--- config.mk ---
export PLATFORM = asap7
export DESIGN_NAME = conv_mac_row_flat
export DESIGN_NICKNAME = d
export VERILOG_FILES = /design/src/rtl/conv_pkg.sv /design/src/rtl/conv_mac_row_if.sv /design/src/rtl/conv_mac_row_sat_rescale.sv /design/src/rtl/conv_mac_row.sv /design/src/flat_wrapper.sv
export SDC_FILE = /design/constraint.sdc
export NUM_CORES = 1
export LEC_CHECK = 0
export ABC_CLOCK_PERIOD_IN_PS = 4530
export BUFFER_PORTS_ARGS = -buffer_cell BUFx2_ASAP7_75t_R
export CORE_UTILIZATION = 40
export CORNER = WC
export DETAILED_ROUTE_END_ITERATION = 8
export PLACE_DENSITY = 0.67
export SLEW_MARGIN = 20
export SYNTH_ARGS = -nofsm -noshare
export SYNTH_HDL_FRONTEND = slang
export SYNTH_HIERARCHICAL = 1
export SYNTH_MINIMUM_KEEP_SIZE = 0
export SYNTH_SLANG_ARGS = --single-unit
export TNS_END_PERCENT = 100
--- constraint.sdc ---
# times in ps, capacitances in fF
create_clock -name clk -period 4530 [get_ports clk]
set_input_delay 453 -clock clk [delete_from_list [all_inputs] [get_ports clk]]
set_output_delay 453 -clock clk [all_outputs]
set_load 1 [all_outputs]
--- src/rtl/conv_pkg.sv ---
// Shared types and constants for the convolution row multiply-accumulate stage.
package conv_pkg;

    localparam int DATA_WIDTH_DEF = 16;
    localparam int ACC_WIDTH_DEF  = 40;
    localparam int FRAC_BITS_DEF  = 8;

    typedef enum logic [1:0] {
        ST_IDLE  = 2'd0,
        ST_ACCUM = 2'd1,
        ST_DRAIN = 2'd2,
        ST_HOLD  = 2'd3
    } state_e;

    // Largest positive two's complement value of the given width, zero-extended to 64 bits.
    function automatic logic [63:0] sat_max(input int unsigned width);
        return (64'd1 << (width - 32'd1)) - 64'd1;
    endfunction

    // Most negative value of the given width; only the low 'width' bits are meaningful.
    function automatic logic [63:0] sat_min(input int unsigned width);
        return ~sat_max(width);
    endfunction

endpackage

--- src/rtl/conv_mac_row_if.sv ---
// Operand stream in and result stream out of the row MAC, both ready/valid.
interface conv_mac_row_if
    import conv_pkg::*;
#(
    parameter int DATA_WIDTH = DATA_WIDTH_DEF,
    parameter int ACC_WIDTH  = ACC_WIDTH_DEF
) ();
    logic                  in_valid;
    logic                  in_ready;
    logic [DATA_WIDTH-1:0] w_data;
    logic [DATA_WIDTH-1:0] act_data;
    logic                  out_valid;
    logic                  out_ready;
    logic [DATA_WIDTH-1:0] out_data;
    logic [ACC_WIDTH-1:0]  out_acc;
    logic                  out_sat;

    modport master (
        output in_valid, w_data, act_data, out_ready,
        input  in_ready, out_valid, out_data, out_acc, out_sat
    );

    modport slave (
        input  in_valid, w_data, act_data, out_ready,
        output in_ready, out_valid, out_data, out_acc, out_sat
    );
endinterface

--- src/rtl/conv_mac_row_sat_rescale.sv ---
// Combinational fixed-point rescale: arithmetic shift of the accumulator, then clamp to DATA_WIDTH.
module sat_rescale
    import conv_pkg::*;
#(
    parameter int ACC_WIDTH  = ACC_WIDTH_DEF,
    parameter int DATA_WIDTH = DATA_WIDTH_DEF,
    parameter int FRAC_BITS  = FRAC_BITS_DEF
) (
    input  logic [ACC_WIDTH-1:0]  acc,
    output logic [DATA_WIDTH-1:0] data,
    output logic                  sat
);
    localparam logic [DATA_WIDTH-1:0] MAX_C = DATA_WIDTH'(sat_max(DATA_WIDTH));
    localparam logic [DATA_WIDTH-1:0] MIN_C = DATA_WIDTH'(sat_min(DATA_WIDTH));

    logic signed [ACC_WIDTH-1:0]    shifted_s;
    logic [ACC_WIDTH-DATA_WIDTH:0]  top_s;

    // The value fits when every bit from the result sign upward agrees.
    always_comb begin
        shifted_s = $signed(acc) >>> FRAC_BITS;
        top_s     = shifted_s[ACC_WIDTH-1:DATA_WIDTH-1];
        if ((&top_s) || (~|top_s)) begin
            data = shifted_s[DATA_WIDTH-1:0];
            sat  = 1'b0;
        end else if (top_s[ACC_WIDTH-DATA_WIDTH]) begin
            data = MIN_C;
            sat  = 1'b1;
        end else begin
            data = MAX_C;
            sat  = 1'b1;
        end
    end
endmodule

--- src/rtl/conv_mac_row.sv ---
// Signed kernel-row dot product: K multiply beats, one-cycle pipelined accumulate,
// rescaled and saturated result held until the downstream handshake.
module conv_mac_row
    import conv_pkg::*;
#(
    parameter int DATA_WIDTH = DATA_WIDTH_DEF,
    parameter int ACC_WIDTH  = ACC_WIDTH_DEF,
    parameter int FRAC_BITS  = FRAC_BITS_DEF
) (
    input  logic             clk,
    input  logic             rst,
    input  logic             start,
    input  logic [7:0]       kernel_size,
    output logic             busy,
    conv_mac_row_if.slave    io
);
    localparam int PW = 2 * DATA_WIDTH;

    state_e                 state_q, state_d;
    logic [7:0]             k_q, k_d;
    logic [7:0]             cnt_q, cnt_d;
    logic signed [PW-1:0]   prod_q, prod_d;
    logic                   prod_v_q, prod_v_d;
    logic [ACC_WIDTH-1:0]   acc_q, acc_d;
    logic [DATA_WIDTH-1:0]  out_data_q, out_data_d;
    logic [ACC_WIDTH-1:0]   out_acc_q, out_acc_d;
    logic                   out_sat_q, out_sat_d;
    logic                   out_valid_q, out_valid_d;
    logic                   in_ready_q, in_ready_d;
    logic                   busy_q, busy_d;

    logic signed [PW-1:0]   w_ext_s, act_ext_s;
    logic [ACC_WIDTH-1:0]   acc_sum_s;
    logic [DATA_WIDTH-1:0]  sat_data_s;
    logic                   sat_flag_s;

    // The accumulator always trails the product register by one cycle, in every state.
    always_comb begin
        w_ext_s   = {{DATA_WIDTH{io.w_data[DATA_WIDTH-1]}}, io.w_data};
        act_ext_s = {{DATA_WIDTH{io.act_data[DATA_WIDTH-1]}}, io.act_data};
        if (prod_v_q) begin
            acc_sum_s = acc_q + {{(ACC_WIDTH-PW){prod_q[PW-1]}}, prod_q};
        end else begin
            acc_sum_s = acc_q;
        end
    end

    sat_rescale #(
        .ACC_WIDTH  (ACC_WIDTH),
        .DATA_WIDTH (DATA_WIDTH),
        .FRAC_BITS  (FRAC_BITS)
    ) u_sat_rescale (
        .acc  (acc_sum_s),
        .data (sat_data_s),
        .sat  (sat_flag_s)
    );

    // Next-state, datapath and output decode.
    always_comb begin
        state_d    = state_q;
        k_d        = k_q;
        cnt_d      = cnt_q;
        prod_d     = prod_q;
        prod_v_d   = 1'b0;
        acc_d      = acc_sum_s;
        out_data_d = out_data_q;
        out_acc_d  = out_acc_q;
        out_sat_d  = out_sat_q;
        case (state_q)
            ST_IDLE: begin
                if (start && (kernel_size != 8'd0)) begin
                    k_d     = kernel_size;
                    cnt_d   = 8'd0;
                    acc_d   = '0;
                    state_d = ST_ACCUM;
                end else begin
                    state_d = ST_IDLE;
                end
            end
            ST_ACCUM: begin
                if (io.in_valid) begin
                    prod_d   = w_ext_s * act_ext_s;
                    prod_v_d = 1'b1;
                    cnt_d    = cnt_q + 8'd1;
                    if (cnt_q == (k_q - 8'd1)) begin
                        state_d = ST_DRAIN;
                    end else begin
                        state_d = ST_ACCUM;
                    end
                end else begin
                    prod_v_d = 1'b0;
                end
            end
            ST_DRAIN: begin
                // acc_sum_s already includes the final product here.
                out_data_d = sat_data_s;
                out_acc_d  = acc_sum_s;
                out_sat_d  = sat_flag_s;
                state_d    = ST_HOLD;
            end
            ST_HOLD: begin
                if (io.out_ready) begin
                    state_d = ST_IDLE;
                end else begin
                    state_d = ST_HOLD;
                end
            end
            default: begin
                state_d = ST_IDLE;
            end
        endcase
        in_ready_d  = (state_d == ST_ACCUM);
        out_valid_d = (state_d == ST_HOLD);
        busy_d      = (state_d != ST_IDLE);
    end

    // State and datapath registers.
    always_ff @(posedge clk or posedge rst) begin
        if (rst) begin
            state_q     <= ST_IDLE;
            k_q         <= 8'd0;
            cnt_q       <= 8'd0;
            prod_q      <= '0;
            prod_v_q    <= 1'b0;
            acc_q       <= '0;
            out_data_q  <= '0;
            out_acc_q   <= '0;
            out_sat_q   <= 1'b0;
            out_valid_q <= 1'b0;
            in_ready_q  <= 1'b0;
            busy_q      <= 1'b0;
        end else begin
            state_q     <= state_d;
            k_q         <= k_d;
            cnt_q       <= cnt_d;
            prod_q      <= prod_d;
            prod_v_q    <= prod_v_d;
            acc_q       <= acc_d;
            out_data_q  <= out_data_d;
            out_acc_q   <= out_acc_d;
            out_sat_q   <= out_sat_d;
            out_valid_q <= out_valid_d;
            in_ready_q  <= in_ready_d;
            busy_q      <= busy_d;
        end
    end

    assign io.in_ready  = in_ready_q;
    assign io.out_valid = out_valid_q;
    assign io.out_data  = out_data_q;
    assign io.out_acc   = out_acc_q;
    assign io.out_sat   = out_sat_q;
    assign busy         = busy_q;
endmodule

--- src/flat_wrapper.sv ---
// flat-port wrapper written by rule: the top's interface ports become plain ports
module conv_mac_row_flat import conv_pkg::*;
#(
    parameter int DATA_WIDTH = DATA_WIDTH_DEF,
    parameter int ACC_WIDTH  = ACC_WIDTH_DEF,
    parameter int FRAC_BITS  = FRAC_BITS_DEF
)
  (clk, rst, start, kernel_size, busy, io_in_valid, io_w_data, io_act_data, io_out_ready, io_in_ready, io_out_valid, io_out_data, io_out_acc, io_out_sat);
  conv_mac_row_if #(.DATA_WIDTH(DATA_WIDTH), .ACC_WIDTH(ACC_WIDTH)) io_i ();
  input  logic clk;
  input  logic rst;
  input  logic start;
  input  logic [7:0] kernel_size;
  output logic busy;
  input wire logic [$bits(io_i.in_valid)-1:0] io_in_valid;
  input wire logic [$bits(io_i.w_data)-1:0] io_w_data;
  input wire logic [$bits(io_i.act_data)-1:0] io_act_data;
  input wire logic [$bits(io_i.out_ready)-1:0] io_out_ready;
  output wire logic [$bits(io_i.in_ready)-1:0] io_in_ready;
  output wire logic [$bits(io_i.out_valid)-1:0] io_out_valid;
  output wire logic [$bits(io_i.out_data)-1:0] io_out_data;
  output wire logic [$bits(io_i.out_acc)-1:0] io_out_acc;
  output wire logic [$bits(io_i.out_sat)-1:0] io_out_sat;
  assign io_i.in_valid = io_in_valid;
  assign io_i.w_data = io_w_data;
  assign io_i.act_data = io_act_data;
  assign io_i.out_ready = io_out_ready;
  assign io_in_ready = io_i.in_ready;
  assign io_out_valid = io_i.out_valid;
  assign io_out_data = io_i.out_data;
  assign io_out_acc = io_i.out_acc;
  assign io_out_sat = io_i.out_sat;
  conv_mac_row #(.DATA_WIDTH(DATA_WIDTH), .ACC_WIDTH(ACC_WIDTH), .FRAC_BITS(FRAC_BITS)) u_core (.clk(clk), .rst(rst), .start(start), .kernel_size(kernel_size), .busy(busy), .io(io_i));
endmodule
* Yosys cells after proc, flatten, opt, wreduce, memory -nomap -nowiden
Index checks and enable logic that the tools add are counted.
Operators by class: add/subtract/negate cells 3, multiply operators 1, eq/ne operators 8, muxes and demuxes 16, reduce and logical (&&, ||, !) cells 12
Operators by type and width (count):
- 40-bit two-way mux | 3
- 40-bit adder | 1
- 16-bit by 16-bit multiplier with 32-bit output | 1
- 16-bit two-way mux | 2
- 17-bit AND reduction | 1
- 17-bit OR reduction | 1
- 8-bit two-way mux | 2
- 8-bit case mux with 2 select lines | 1
- 8-bit by 1-bit adder with 8-bit output, second input constant | 1
- 8-bit equality test | 1
- 2-bit case mux with 4 select lines | 1
- 8-bit nonzero test | 1
- 8-bit by 1-bit subtractor with 8-bit output, second input constant | 1
- 2-bit equality test, second input constant | 3
- 2-bit two-way mux | 3
- 2-bit by 1-bit equality test with 1-bit output, second input constant | 2
- 1-bit two-way mux | 4
- 2-bit AND reduction | 2
- 2-bit nonzero test | 2
- 3-bit AND reduction | 1
- 2-bit zero test | 1
- 2-bit by 1-bit inequality test with 1-bit output, second input constant | 1
- 2-bit inequality test, second input constant | 1
- 1-bit logical AND | 1
- 2 further kinds | 2
Storage, ports and cells: register bits after elaboration 151, input bits 45, output and inout bits 60, word-level logic and storage cells 52

* Depth between registers and ports, before layout
Gate-level depths: netlist (run 1).
depth in word-level cells 6, depth in mapped cells 33, gate-level depth less buffers 29

* Cells and area by module
The synthesis (run 1) kept the hierarchy.
By module, submodules not included:
- conv_mac_row | instances 1, cells each 2274, area each 276.247 um^2, sequential area each 57.241 um^2
- sat_rescale | instances 1, cells each 33, area each 3.222 um^2, sequential area each 0.000 um^2

* Worst setup path after synthesis (run 1)
No wires, ideal clock.
path type in2reg, start input port io_act_data[5], end register u_core.prod_q[31], library setup time 34.1 ps, arrival 1922.9 ps, required time 4495.9 ps, setup slack 2573.0 ps, stages 28, buffers on the path 3, path through BUFx2 BUFx2 BUFx2 AND2x2 FAx1 INVx1 FAx1 OR3x1 INVx1 FAx1 XOR2x2 FAx1 OR2x2 AO211x2 NAND2x1 FAx1 MAJx2 MAJx2 OR2x2 AO221x1 OA21x2 OAI21x1 AO21x1 AOI21x1 MAJx2 MAJx2 XNOR2x2 OA21x2
Between the ends: longest elaborated chain between the ends 1
RTL lines:
- start, declared | line flat_wrapper.sv:17 | input wire logic [$bits(io_i.act_data)-1:0] io_act_data;
- 16-bit by 16-bit multiplier with 32-bit output | line conv_mac_row.sv:82 | prod_d = w_ext_s * act_ext_s;
- end signal, assigned | line conv_mac_row.sv:136 | prod_q <= prod_d;
- end, declared | line conv_mac_row.sv:22 | logic signed [PW-1:0] prod_q, prod_d;
Every way passes these cells. A chain may end at the register's enable or synchronous reset.

* Final worst setup path (run 1)
start input port io_w_data[0], end register u_core.prod_q[31]
Between the ends: longest elaborated chain between the ends 1
RTL lines:
- start, declared | line flat_wrapper.sv:16 | input wire logic [$bits(io_i.w_data)-1:0] io_w_data;
- 16-bit by 16-bit multiplier with 32-bit output | line conv_mac_row.sv:82
Every way passes these cells.

==> metrics.md, run 1 <==
| Metric | Value |
|---|---|
| Status | finished clean |
| Cell Rows | 97 |
| Pre-CTS WS | 2495 ps |
| Endpoints failing setup | 0 |
| Largest cells by area after synthesis | DFFASRHQNx1, FAx1, AND2x2, XNOR2x2, INVx1 |
| Post-route ant nets | 0 |
| TritonCTS clock tree | done |
| Root buf cell | BUFx8 |
| YS warnings | 34 |
| Area Growth Syn to Fin | 7.73% |
| Crit path capture type | flop |
| Initial core utilization | 0.404 |
| WL M3 | 2.81 mm |
| Synth async-reset ratio | 1.00 |
| Routed wire length | 5.65 mm |
| DP Wirelength | 4.51 mm |
| Global-route wire length before repair | 9.13 mm |
| WS Path Type | in -> reg |
| Unique masters post-synth | 41 |
| Routed wl M4 | 542 µm |
| Yosys reg bits | 151 |
| Largest net degree at the start of global routing | 94 |
| H-tree level count | 4 |
| Final period util | 0.427 |
| Register area share after synthesis | 0.205 |
| Hold Crit Class | reg -> reg |
| R2R setup slack | 3452 ps |
| Die extent in y | 28.4 µm |
| Max FO, Critical Path | 23 |
| WP data arrival | 2005 ps |
| Gr ovfl total | 0 |
| TritonCTS Buffers | 17 |
| Clock Latency Late Sink | 114 ps |
| F_max | 0.516 GHz |
| R2r endpoint | u_core/io.out_data[8]$_DFFE_PP0P_ |
| Final Hold Viols | 0 |
| Core area | 692 µm² |
| Post-CTS Resized | 0 |
| Hold Path Sink | u_core/io.out_acc[1]$_DFFE_PP0P_ |
| N_diodes | 0 |
| I/O pin total | 105 |
| Via count | 18600 |
| RD Place Congestion | 0.593 |
| Via density | 6.78 |
| Slew margin rel. | 0.244 |
| Fin crit period | 1936 ps |
| DRT iter0 DRCs | 438 |
| CTS Sinks | 151 |
| RSZ-0062 raised after global routing | no |
| Syn avg cell area | 0.121 µm² |
| HP Start | u_core/io.out_acc[1]$_DFFE_PP0P_ |
| Post-Syn Area | 279 µm² |
| Cells on Worst Hold Path | 2 |
| # Post-CTS Setup Buffers | 0 |
| Ys flop type | DFFASRHQNx1 |
| Post-route insts no fill | 2737 |
| Setup ws final | 2594 ps |
| Cell accounting for the most synthesized area | DFFASRHQNx1 |
| MaxCap Viol Count | 0 |
| Nets | 2761 |
| Die outline area | 808 µm² |
| DR pass1 iterations | 4 |
| Max-slew violations | 0 |
| Fill cell count | 3369 |
| Placed cells | 2699 |
| Actual slew at the worst max-slew pin | 242 ps |
| Crit Reg-Reg Startpoint | u_core/prod_q[0]$_DFFE_PP0P_ |
| Ratio of cells with drive above 1 in the final layout | 0.399 |
| Maximum clock path buffer count | 2 |
| DIE WIDTH | 28.4 µm |
| Total negative slack | 0 ps |
| Post-synth top area share | 0.205 |
| Clock-pin slew on the worst setup and hold paths | 18 ps |
| Vias in the first global route | 17800 |
| Number of port buffers | 104 |
| Uppermost layer routed | M5 |
| Gr usage total | 0.0865 |
| Drt wl/cell | 2.06 µm |
| Critical Path RT | 4599 ps |
| Startpoint Class | primary input |
| Mapped Cells | 2307 |
| R2r worst-path depth | 19 |
| Cts hold-fix bufs | 0 |
| Final Skew | 9.07 ps |
| WL M2 | 2.19 mm |
| # DRC | 0 |
## area by class of cell
class,instances,area [µm²],area share
clock buffers,23,6.18,0.0205
clock inverters,9,0.802,0.00266
multi-input cells,1578,193,0.642
tie cells,151,6.60,0.0219
flip-flops and latches,151,57.2,0.190
repair buffers,123,9.75,0.0324
well taps,243,7.09,0.0235
inverters,459,20.1,0.0669
## stage by stage
step                      hold slack (ps)  utilization  instance area [µm²]
after floorplan                       100            -                  286
after global placement                103        0.423                  293
after detailed placement              103        0.424                  293
after CTS                             103        0.434                  300
after global routing                  105        0.435                  301
final                                 102        0.435                  301
## how the worst max path moves through the flow
stage | cells past startpoint | endpoint | slack [ps] | from
after floorplan | 28 | u_core/prod_q[31]$_DFFE_PP0P_ | 2573 | io_act_data[5]
after global placement | 30 | u_core/prod_q[31]$_DFFE_PP0P_ | 2422 | io_act_data[1]
after detailed placement | 26 | u_core/prod_q[31]$_DFFE_PP0P_ | 2495 | io_w_data[0]
after CTS | 26 | u_core/prod_q[31]$_DFFE_PP0P_ | 2602 | io_w_data[0]
after global routing | 26 | u_core/prod_q[31]$_DFFE_PP0P_ | 2546 | io_w_data[0]
final | 26 | u_core/prod_q[31]$_DFFE_PP0P_ | 2594 | io_w_data[0]
## layout by cell type (no fill, tap or decap), types with 21 or more instances in the layout
cell           n
OA21x2        92
AND4x1        21
BUFx2        115
OAI21x1       23
NAND2x1      111
DFFASRHQNx1  151
NOR2x1        70
OR2x2         50
AOI21x1       25
XNOR2x2      141
MAJx2         67
XOR2x2        99
INVx1        457
AND2x2       346
FAx1         235
AO21x1       115
TIEHIx1      151
AND3x1        45
OR3x1         49
## critical path, stage by stage
cell     delay [ps]
BUFx2            77
AND2x2           60
FAx1             62
INVx1            29
FAx1            190
OR3x1            72
INVx1            30
FAx1            107
XOR2x2           73
FAx1            153
OR2x2            68
AO211x2          42
NAND2x1          27
FAx1             42
MAJx2            54
MAJx2            46
OR2x2            39
AO221x1          54
OA21x2           47
OAI21x1          29
AO21x1           49
AOI21x1          31
MAJx2            48
MAJx2            44
XNOR2x2          44
OA21x2           29
## kinds of logic (layout without fill, tap and decap cells)
logic type	after synthesis	count (layout)	share of synthesized area
and+or+nand+nor	724	724	0.231
AOI/OAI and AO/OA	311	311	0.119
other	1	151	0.000157
buffers and inverters	577	614	0.103
xor gates and xnor gates	241	241	0.138
DFF	151	151	0.205
adders and majority gates	302	302	0.203
## layer usage
| layer | vias up | global-route usage |
|---|---|---|
| M7 | - | 0 |
| M6 | 0 | 0 |
| M5 | 0 | 0.0148 |
| M4 | 86 | 0.0186 |
| M3 | 998 | 0.175 |
| M2 | 10700 | 0.214 |
| M1 | 6724 | - |
## synthesized netlist by cell type, types with 2 or more instances
cell and instances:
AND5x1 6, OA21x2 92, DFFASRHQNx1 151, OR2x2 50
AO22x1 6, OA22x2 6, NOR3x1 3, XOR2x2 99
OA31x2 2, BUFx2 114, AND3x1 45, BUFx6f 3
OA222x2 3, INVx1 459, AOI21x1 25, AOI211x1 3
OAI21x1 23, AND4x1 21, AO31x2 4, OR4x1 15
OR5x1 3, AO32x1 2, AO211x2 3, XNOR2x2 141
MAJx2 67, NAND2x1 111, OR3x1 49, OAI22x1 2
AO21x1 115, NOR2x1 70, AO21x2 10, AND2x2 346
FAx1 235, NAND3x1 4, OA211x2 13
## flip-flops by register name, summed over array words and instances (netlist names)
register / flops
u_core/acc_q: 40
u_core/io.out_acc: 40
u_core/prod_q: 32
u_core/io.out_data: 16
u_core/cnt_q: 8
u_core/k_q: 8
u_core/state_q: 2
u_core/busy: 1
u_core/io.in_ready: 1
u_core/io.out_sat: 1
u_core/io.out_valid: 1
u_core/prod_v_q: 1
Power of run 1 is left out: the tool's default activity adds up to more than one toggle a clock period on the data nets, which glitch-free logic cannot reach.
==> run 2, diff against run 1 <==
--- a/config.mk
+++ b/config.mk
@@ -5,7 +5,7 @@
 export SDC_FILE = /design/constraint.sdc
 export NUM_CORES = 1
 export LEC_CHECK = 0
-export ABC_CLOCK_PERIOD_IN_PS = 4530
+export ABC_CLOCK_PERIOD_IN_PS = 1920
 export BUFFER_PORTS_ARGS = -buffer_cell BUFx2_ASAP7_75t_R
 export CORE_UTILIZATION = 40
 export CORNER = WC
==> constraint.sdc (replaced) <==
# times in ps, capacitances in fF
create_clock -name clk -period 1920 [get_ports clk]
set_input_delay 192 -clock clk [delete_from_list [all_inputs] [get_ports clk]]
set_output_delay 192 -clock clk [all_outputs]
set_load 1 [all_outputs]
==> metrics.md, run 2 (synthesis gave the netlist of run 1 again) <==
| Metric | Value |
|---|---|
| Status | finished clean |
| Routed wl M4 | 558 µm (+3.0%) |
| Root buf cell | BUFx8 |
| Commonest cells after routing, fill and taps aside | INVx1, AND2x2, FAx1 |
| Final period util | 0.837 |
| Routed wire length | 5.68 mm (+0.48%) |
| Die extent in y | 28.4 µm (unchanged) |
| R2r endpoint | u_core/io.out_data[11]$_DFFE_PP0P_ |
| Cts hold-fix bufs | 0 (unchanged) |
| DIE WIDTH | 28.4 µm (unchanged) |
| H-tree level count | 4 (unchanged) |
| WL M2 | 2.16 mm (-1.3%) |
| Global-route wire length before repair | 9.20 mm (+0.67%) |
| DRT iter0 DRCs | 458 (+4.6%) |
| Final Skew | 10.2 ps (+1.10 ps) |
| Crit path capture type | flop |
| F_max | 0.622 GHz |
| Crit Reg-Reg Startpoint | u_core/prod_q[0]$_DFFE_PP0P_ |
| I/O pin total | 105 (unchanged) |
| CTS Sinks | 151 (unchanged) |
| Setup crit start | io_act_data[1] |
| Hold Path Sink | u_core/io.out_valid$_DFF_PP0_ |
| Critical path's slowest cell | FAx1 |
| # Post-CTS Setup Buffers | 0 (unchanged) |
| WL M3 | 2.81 mm (-0.21%) |
| Actual slew at the worst max-slew pin | 231 ps (-11.1 ps) |
| Via count | 18600 (+0.41%) |
| HP Start | io_out_ready |
| Total negative slack | 0 ps (unchanged) |
| Nets | 2762 (+0.036%) |
| # DRC | 0 (unchanged) |
| Endpoints failing setup | 0 (unchanged) |
| Cell Rows | 97 (unchanged) |
| Vias in the first global route | 17900 (+0.25%) |
| Cells on Worst Hold Path | 2 (unchanged) |
| Die outline area | 808 µm² (unchanged) |
| Hold Crit Class | in -> reg |
| Fin crit period | 1608 ps |
| CP most frequent cell | FAx1 |
| DP Wirelength | 4.56 mm (+1.1%) |
| Startpoint Class | primary input |
| N_diodes | 0 (unchanged) |
| RD Place Congestion | 0.584 (-1.4%) |
| Drt wl/cell | 2.07 µm (+0.48%) |
| MaxCap Viol Count | 0 (unchanged) |
| Core area | 692 µm² (unchanged) |
| TritonCTS clock tree | done |
| Gr usage total | 0.0871 (+0.000608) |
| Critical Path RT | 1989 ps (-2610 ps) |
| Clock-pin slew on the worst setup and hold paths | 18 ps (about the same) |
| TritonCTS Buffers | 17 (unchanged) |
| Max FO, Critical Path | 22 (-4.3%) |
| Area Growth Syn to Fin | 7.92% |
| Final Hold Viols | 0 (unchanged) |
| Ratio of cells with drive above 1 in the final layout | 0.399 (unchanged) |
| Post-CTS Resized | 0 (unchanged) |
| Max-slew violations | 0 (unchanged) |
| WS Path Type | in -> reg |
| Gr ovfl total | 0 (unchanged) |
| Fill cell count | 3458 (+2.6%) |
| Maximum clock path buffer count | 2 (unchanged) |
| DR pass1 iterations | 4 (unchanged) |
| Clock Latency Late Sink | 115 ps (about the same) |
| R2r worst-path depth | 19 (unchanged) |
| Commonest non-fill, non-tap cell in the layout | INVx1 |
| Largest stage delay, worst path | 118 ps (-73 ps) |
| Via density | 6.81 (+0.41%) |
| Post-route ant nets | 0 (unchanged) |
| WP data arrival | 1677 ps (-328 ps) |
| Slew margin rel. | 0.279 (+0.0346) |
| Largest net degree at the start of global routing | 82 (-13%) |
| R2R setup slack | 838 ps (-2614 ps) |
| RSZ-0062 raised after global routing | no |
| Number of port buffers | 104 (unchanged) |
| Initial core utilization | 0.404 (unchanged) |
## run 2: layer usage
layer / share of wire / vias up / track usage
M5: 0.026 / 0 / 0.0195
M3: 0.49 / 1051 / 0.176
M7: 0 / - / 0
M2: 0.38 / 10800 / 0.211
M4: 0.098 / 74 / 0.0193
M1: - / 6725 / -
M6: 0 / 0 / 0
## run 2: final cells by class
class,instances,area (µm²),share of cell area
clock buffers,22,6.11,0.0203
clock inverters,9,0.816,0.00271
inverters,459,20.1,0.0668
multi-input cells,1578,193,0.641
flip-flops and latches,151,57.2,0.190
well taps,243,7.09,0.0235
tie cells,151,6.60,0.0219
repair buffers,124,10.3,0.0343
## run 2: worst max path at each step
stage	endpoint	slack, ps
after global routing	u_core/prod_q[31]$_DFFE_PP0P_	259
after CTS	u_core/prod_q[31]$_DFFE_PP0P_	250
final	u_core/prod_q[31]$_DFFE_PP0P_	312
after detailed placement	u_core/prod_q[31]$_DFFE_PP0P_	141
after global placement	u_core/prod_q[31]$_DFFE_PP0P_	163
after floorplan	u_core/prod_q[31]$_DFFE_PP0P_	224
## run 2: critical path, delay by kind of cell
kind / cells / cell delay (ps)
and+or+nand+nor: 7 / 293
xor gates and xnor gates: 2 / 104
adders and majority gates: 9 / 544
AOI/OAI and AO/OA: 8 / 300
buffers and inverters: 5 / 236
## run 2: stage by stage
step | hold WS (ps) | instances | worst slack, ps | utilization | area, µm²
finish | 98.3 | 2737 | 312 | 0.436 | 302
floorplan | 100 | 2457 | 224 | - | 286
CTS | 92.6 | 2729 | 250 | 0.434 | 300
detailed placement | 104 | 2698 | 141 | 0.424 | 293
global route | 93.3 | 2737 | 259 | 0.436 | 302
global placement | 103 | 2696 | 163 | 0.423 | 293
Power of run 2 is left out for the same reason.
==> run 3, diff against run 2 <==
--- a/config.mk
+++ b/config.mk
@@ -5,7 +5,7 @@
 export SDC_FILE = /design/constraint.sdc
 export NUM_CORES = 1
 export LEC_CHECK = 0
-export ABC_CLOCK_PERIOD_IN_PS = 1920
+export ABC_CLOCK_PERIOD_IN_PS = 1500
 export BUFFER_PORTS_ARGS = -buffer_cell BUFx2_ASAP7_75t_R
 export CORE_UTILIZATION = 40
 export CORNER = WC
==> constraint.sdc (replaced) <==
# times in ps, capacitances in fF
create_clock -name clk -period 1500 [get_ports clk]
set_input_delay 150 -clock clk [delete_from_list [all_inputs] [get_ports clk]]
set_output_delay 150 -clock clk [all_outputs]
set_load 1 [all_outputs]
==> metrics.md, run 3 (synthesis gave the netlist of run 1 again) <==
| Metric | Value |
|---|---|
| Via count | 18900 (+1.5%) |
| Final Hold Viols | 0 (unchanged) |
| WS Path Type | in -> reg |
| Die outline area | 808 µm² (unchanged) |
| Clock Latency Late Sink | 120 ps (+5 ps) |
| Routed wire length | 5.61 mm (-1.1%) |
| Critical Path RT | 1572 ps (-417 ps) |
| CTS Sinks | 151 (unchanged) |
| MaxCap Viol Count | 0 (unchanged) |
| Ratio of cells with drive above 1 in the final layout | 0.411 (+0.0127) |
| Maximum clock path buffer count | 2 (unchanged) |
| Largest stage delay, worst path | 149 ps (+31 ps) |
| CP top delay family | adder cells |
| Crit path capture type | flop |
| R2r worst-path depth | 19 (unchanged) |
| DR pass1 iterations | 4 (unchanged) |
| Fin crit period | 1452 ps |
| Post-route ant nets | 0 (unchanged) |
| Cell Rows | 97 (unchanged) |
| Core Util, Final | 0.444 (+0.00742) |
| Post-CTS Resized | 0 (unchanged) |
| Final period util | 0.968 |
| Root buf cell | BUFx8 |
| # DRC | 0 (unchanged) |
| Post-route insts no fill | 2789 (+1.9%) |
| H-tree level count | 4 (unchanged) |
| Endpoints failing setup | 0 (unchanged) |
| Initial core utilization | 0.404 (unchanged) |
| WL M3 | 2.86 mm (+1.9%) |
| WP buf/inv | 4 (-1) |
| Routed wl M4 | 495 µm (-11%) |
| Max FO, Critical Path | 16 (-27%) |
| Clock-pin slew on the worst setup and hold paths | 21 ps (+2 ps) |
| Final Skew | 16.3 ps (+6.12 ps) |
| Die extent in y | 28.4 µm (unchanged) |
| Core area | 692 µm² (unchanged) |
| Area Growth Syn to Fin | 9.76% |
| Cells on Worst Hold Path | 2 (unchanged) |
| Via density | 6.78 (-0.42%) |
| Drt wl/cell | 2.01 µm (-3.0%) |
| Status | finished clean |
| Actual slew at the worst max-slew pin | 225 ps (-5.84 ps) |
| Gr usage total | 0.0857 (-0.00145) |
| TritonCTS clock tree | done |
| N_diodes | 0 (unchanged) |
| RSZ-0062 raised after global routing | no |
| Vias in the first global route | 18100 (+1.2%) |
| Gr ovfl total | 0 (unchanged) |
| Slew margin rel. | 0.297 (+0.0183) |
| # Post-CTS Setup Buffers | 0 (unchanged) |
| I/O pin total | 105 (unchanged) |
| WP data arrival | 1523 ps (-153 ps) |
| DP Wirelength | 4.55 mm (-0.22%) |
| Cts hold-fix bufs | 0 (unchanged) |
| Commonest non-fill, non-tap cell in the layout | INVx1 |
| Critical path's slowest cell | FAx1 |
| Number of port buffers | 104 (unchanged) |
| Hold Crit Class | in -> reg |
| Nets | 2813 (+1.8%) |
| DIE WIDTH | 28.4 µm (unchanged) |
| Commonest cells after routing, fill and taps aside | INVx1, AND2x2, FAx1 |
| F_max | 0.689 GHz |
| WL M2 | 2.15 mm (-0.79%) |
| DRT iter0 DRCs | 439 (-4.1%) |
| Largest net degree at the start of global routing | 64 (-22%) |
| Max-slew violations | 0 (unchanged) |
| Crit path depth | 27 (-13%) |
| TritonCTS Buffers | 17 (unchanged) |
| Placed cells | 2749 (+1.9%) |
| RD Place Congestion | 0.574 (-1.8%) |
| CP most frequent cell | FAx1 |
| Global-route wire length before repair | 9.12 mm (-0.85%) |
| Fill cell count | 3370 (-2.5%) |
| Startpoint Class | primary input |
## run 3: cell types whose count changed in the layout (fill, tap and decap cells not counted), sizes merged
cell,delta
BUF,+46
CKINVDC,+6
## run 3: cell type report
type                            count  area [µm²]  share of cell area
Clock buffer                       17        5.31              0.0173
Clock inverter                     15        3.08              0.0100
Inverter                          459        20.1              0.0657
Multi-Input combinational cell   1578         193               0.630
Sequential cell                   151        57.2               0.187
Tap cell                          243        7.09              0.0231
Tie cell                          151        6.60              0.0215
Timing Repair Buffer              175        13.9              0.0454
## run 3: worst paths after layout
path	startpoint	to	slack (ps)
min in group asynchronous	rst	u_core/io.in_ready$_DFF_PP0_	78
min reg2reg	u_core/io.out_acc[1]$_DFFE_PP0P_	u_core/io.out_acc[1]$_DFFE_PP0P_	103
min	io_out_ready	u_core/io.out_valid$_DFF_PP0_	52
max	io_w_data[2]	u_core/prod_q[31]$_DFFE_PP0P_	48
max reg2reg	u_core/prod_q[0]$_DFFE_PP0P_	u_core/io.out_data[12]$_DFFE_PP0P_	413
max in group asynchronous	rst	u_core/prod_q[30]$_DFFE_PP0P_	1181
## run 3: through the flow
step	setup WS [ps]	hold slack, ps	TNS (ps)	cell area, µm²
2_1_floorplan	-70.6	100	-80.6	287
5_1_grt	5.36	47.3	0	307
3_3_place_gp	-26.7	104	-26.7	297
3_5_place_dp	-52.3	105	-77.0	297
4_1_cts	60.0	52.0	0	305
6_report	48.4	51.5	0	307
## run 3: metal layers
metal | vias to the layer above | share of wire | global-route usage
M2 | 10900 | 0.38 | 0.208
M5 | 0 | 0.020 | 0.0146
M6 | 0 | 0 | 0
M1 | 6824 | - | -
M4 | 87 | 0.088 | 0.0167
M3 | 1058 | 0.51 | 0.178
M7 | - | 0 | 0
Power of run 3 is left out for the same reason.
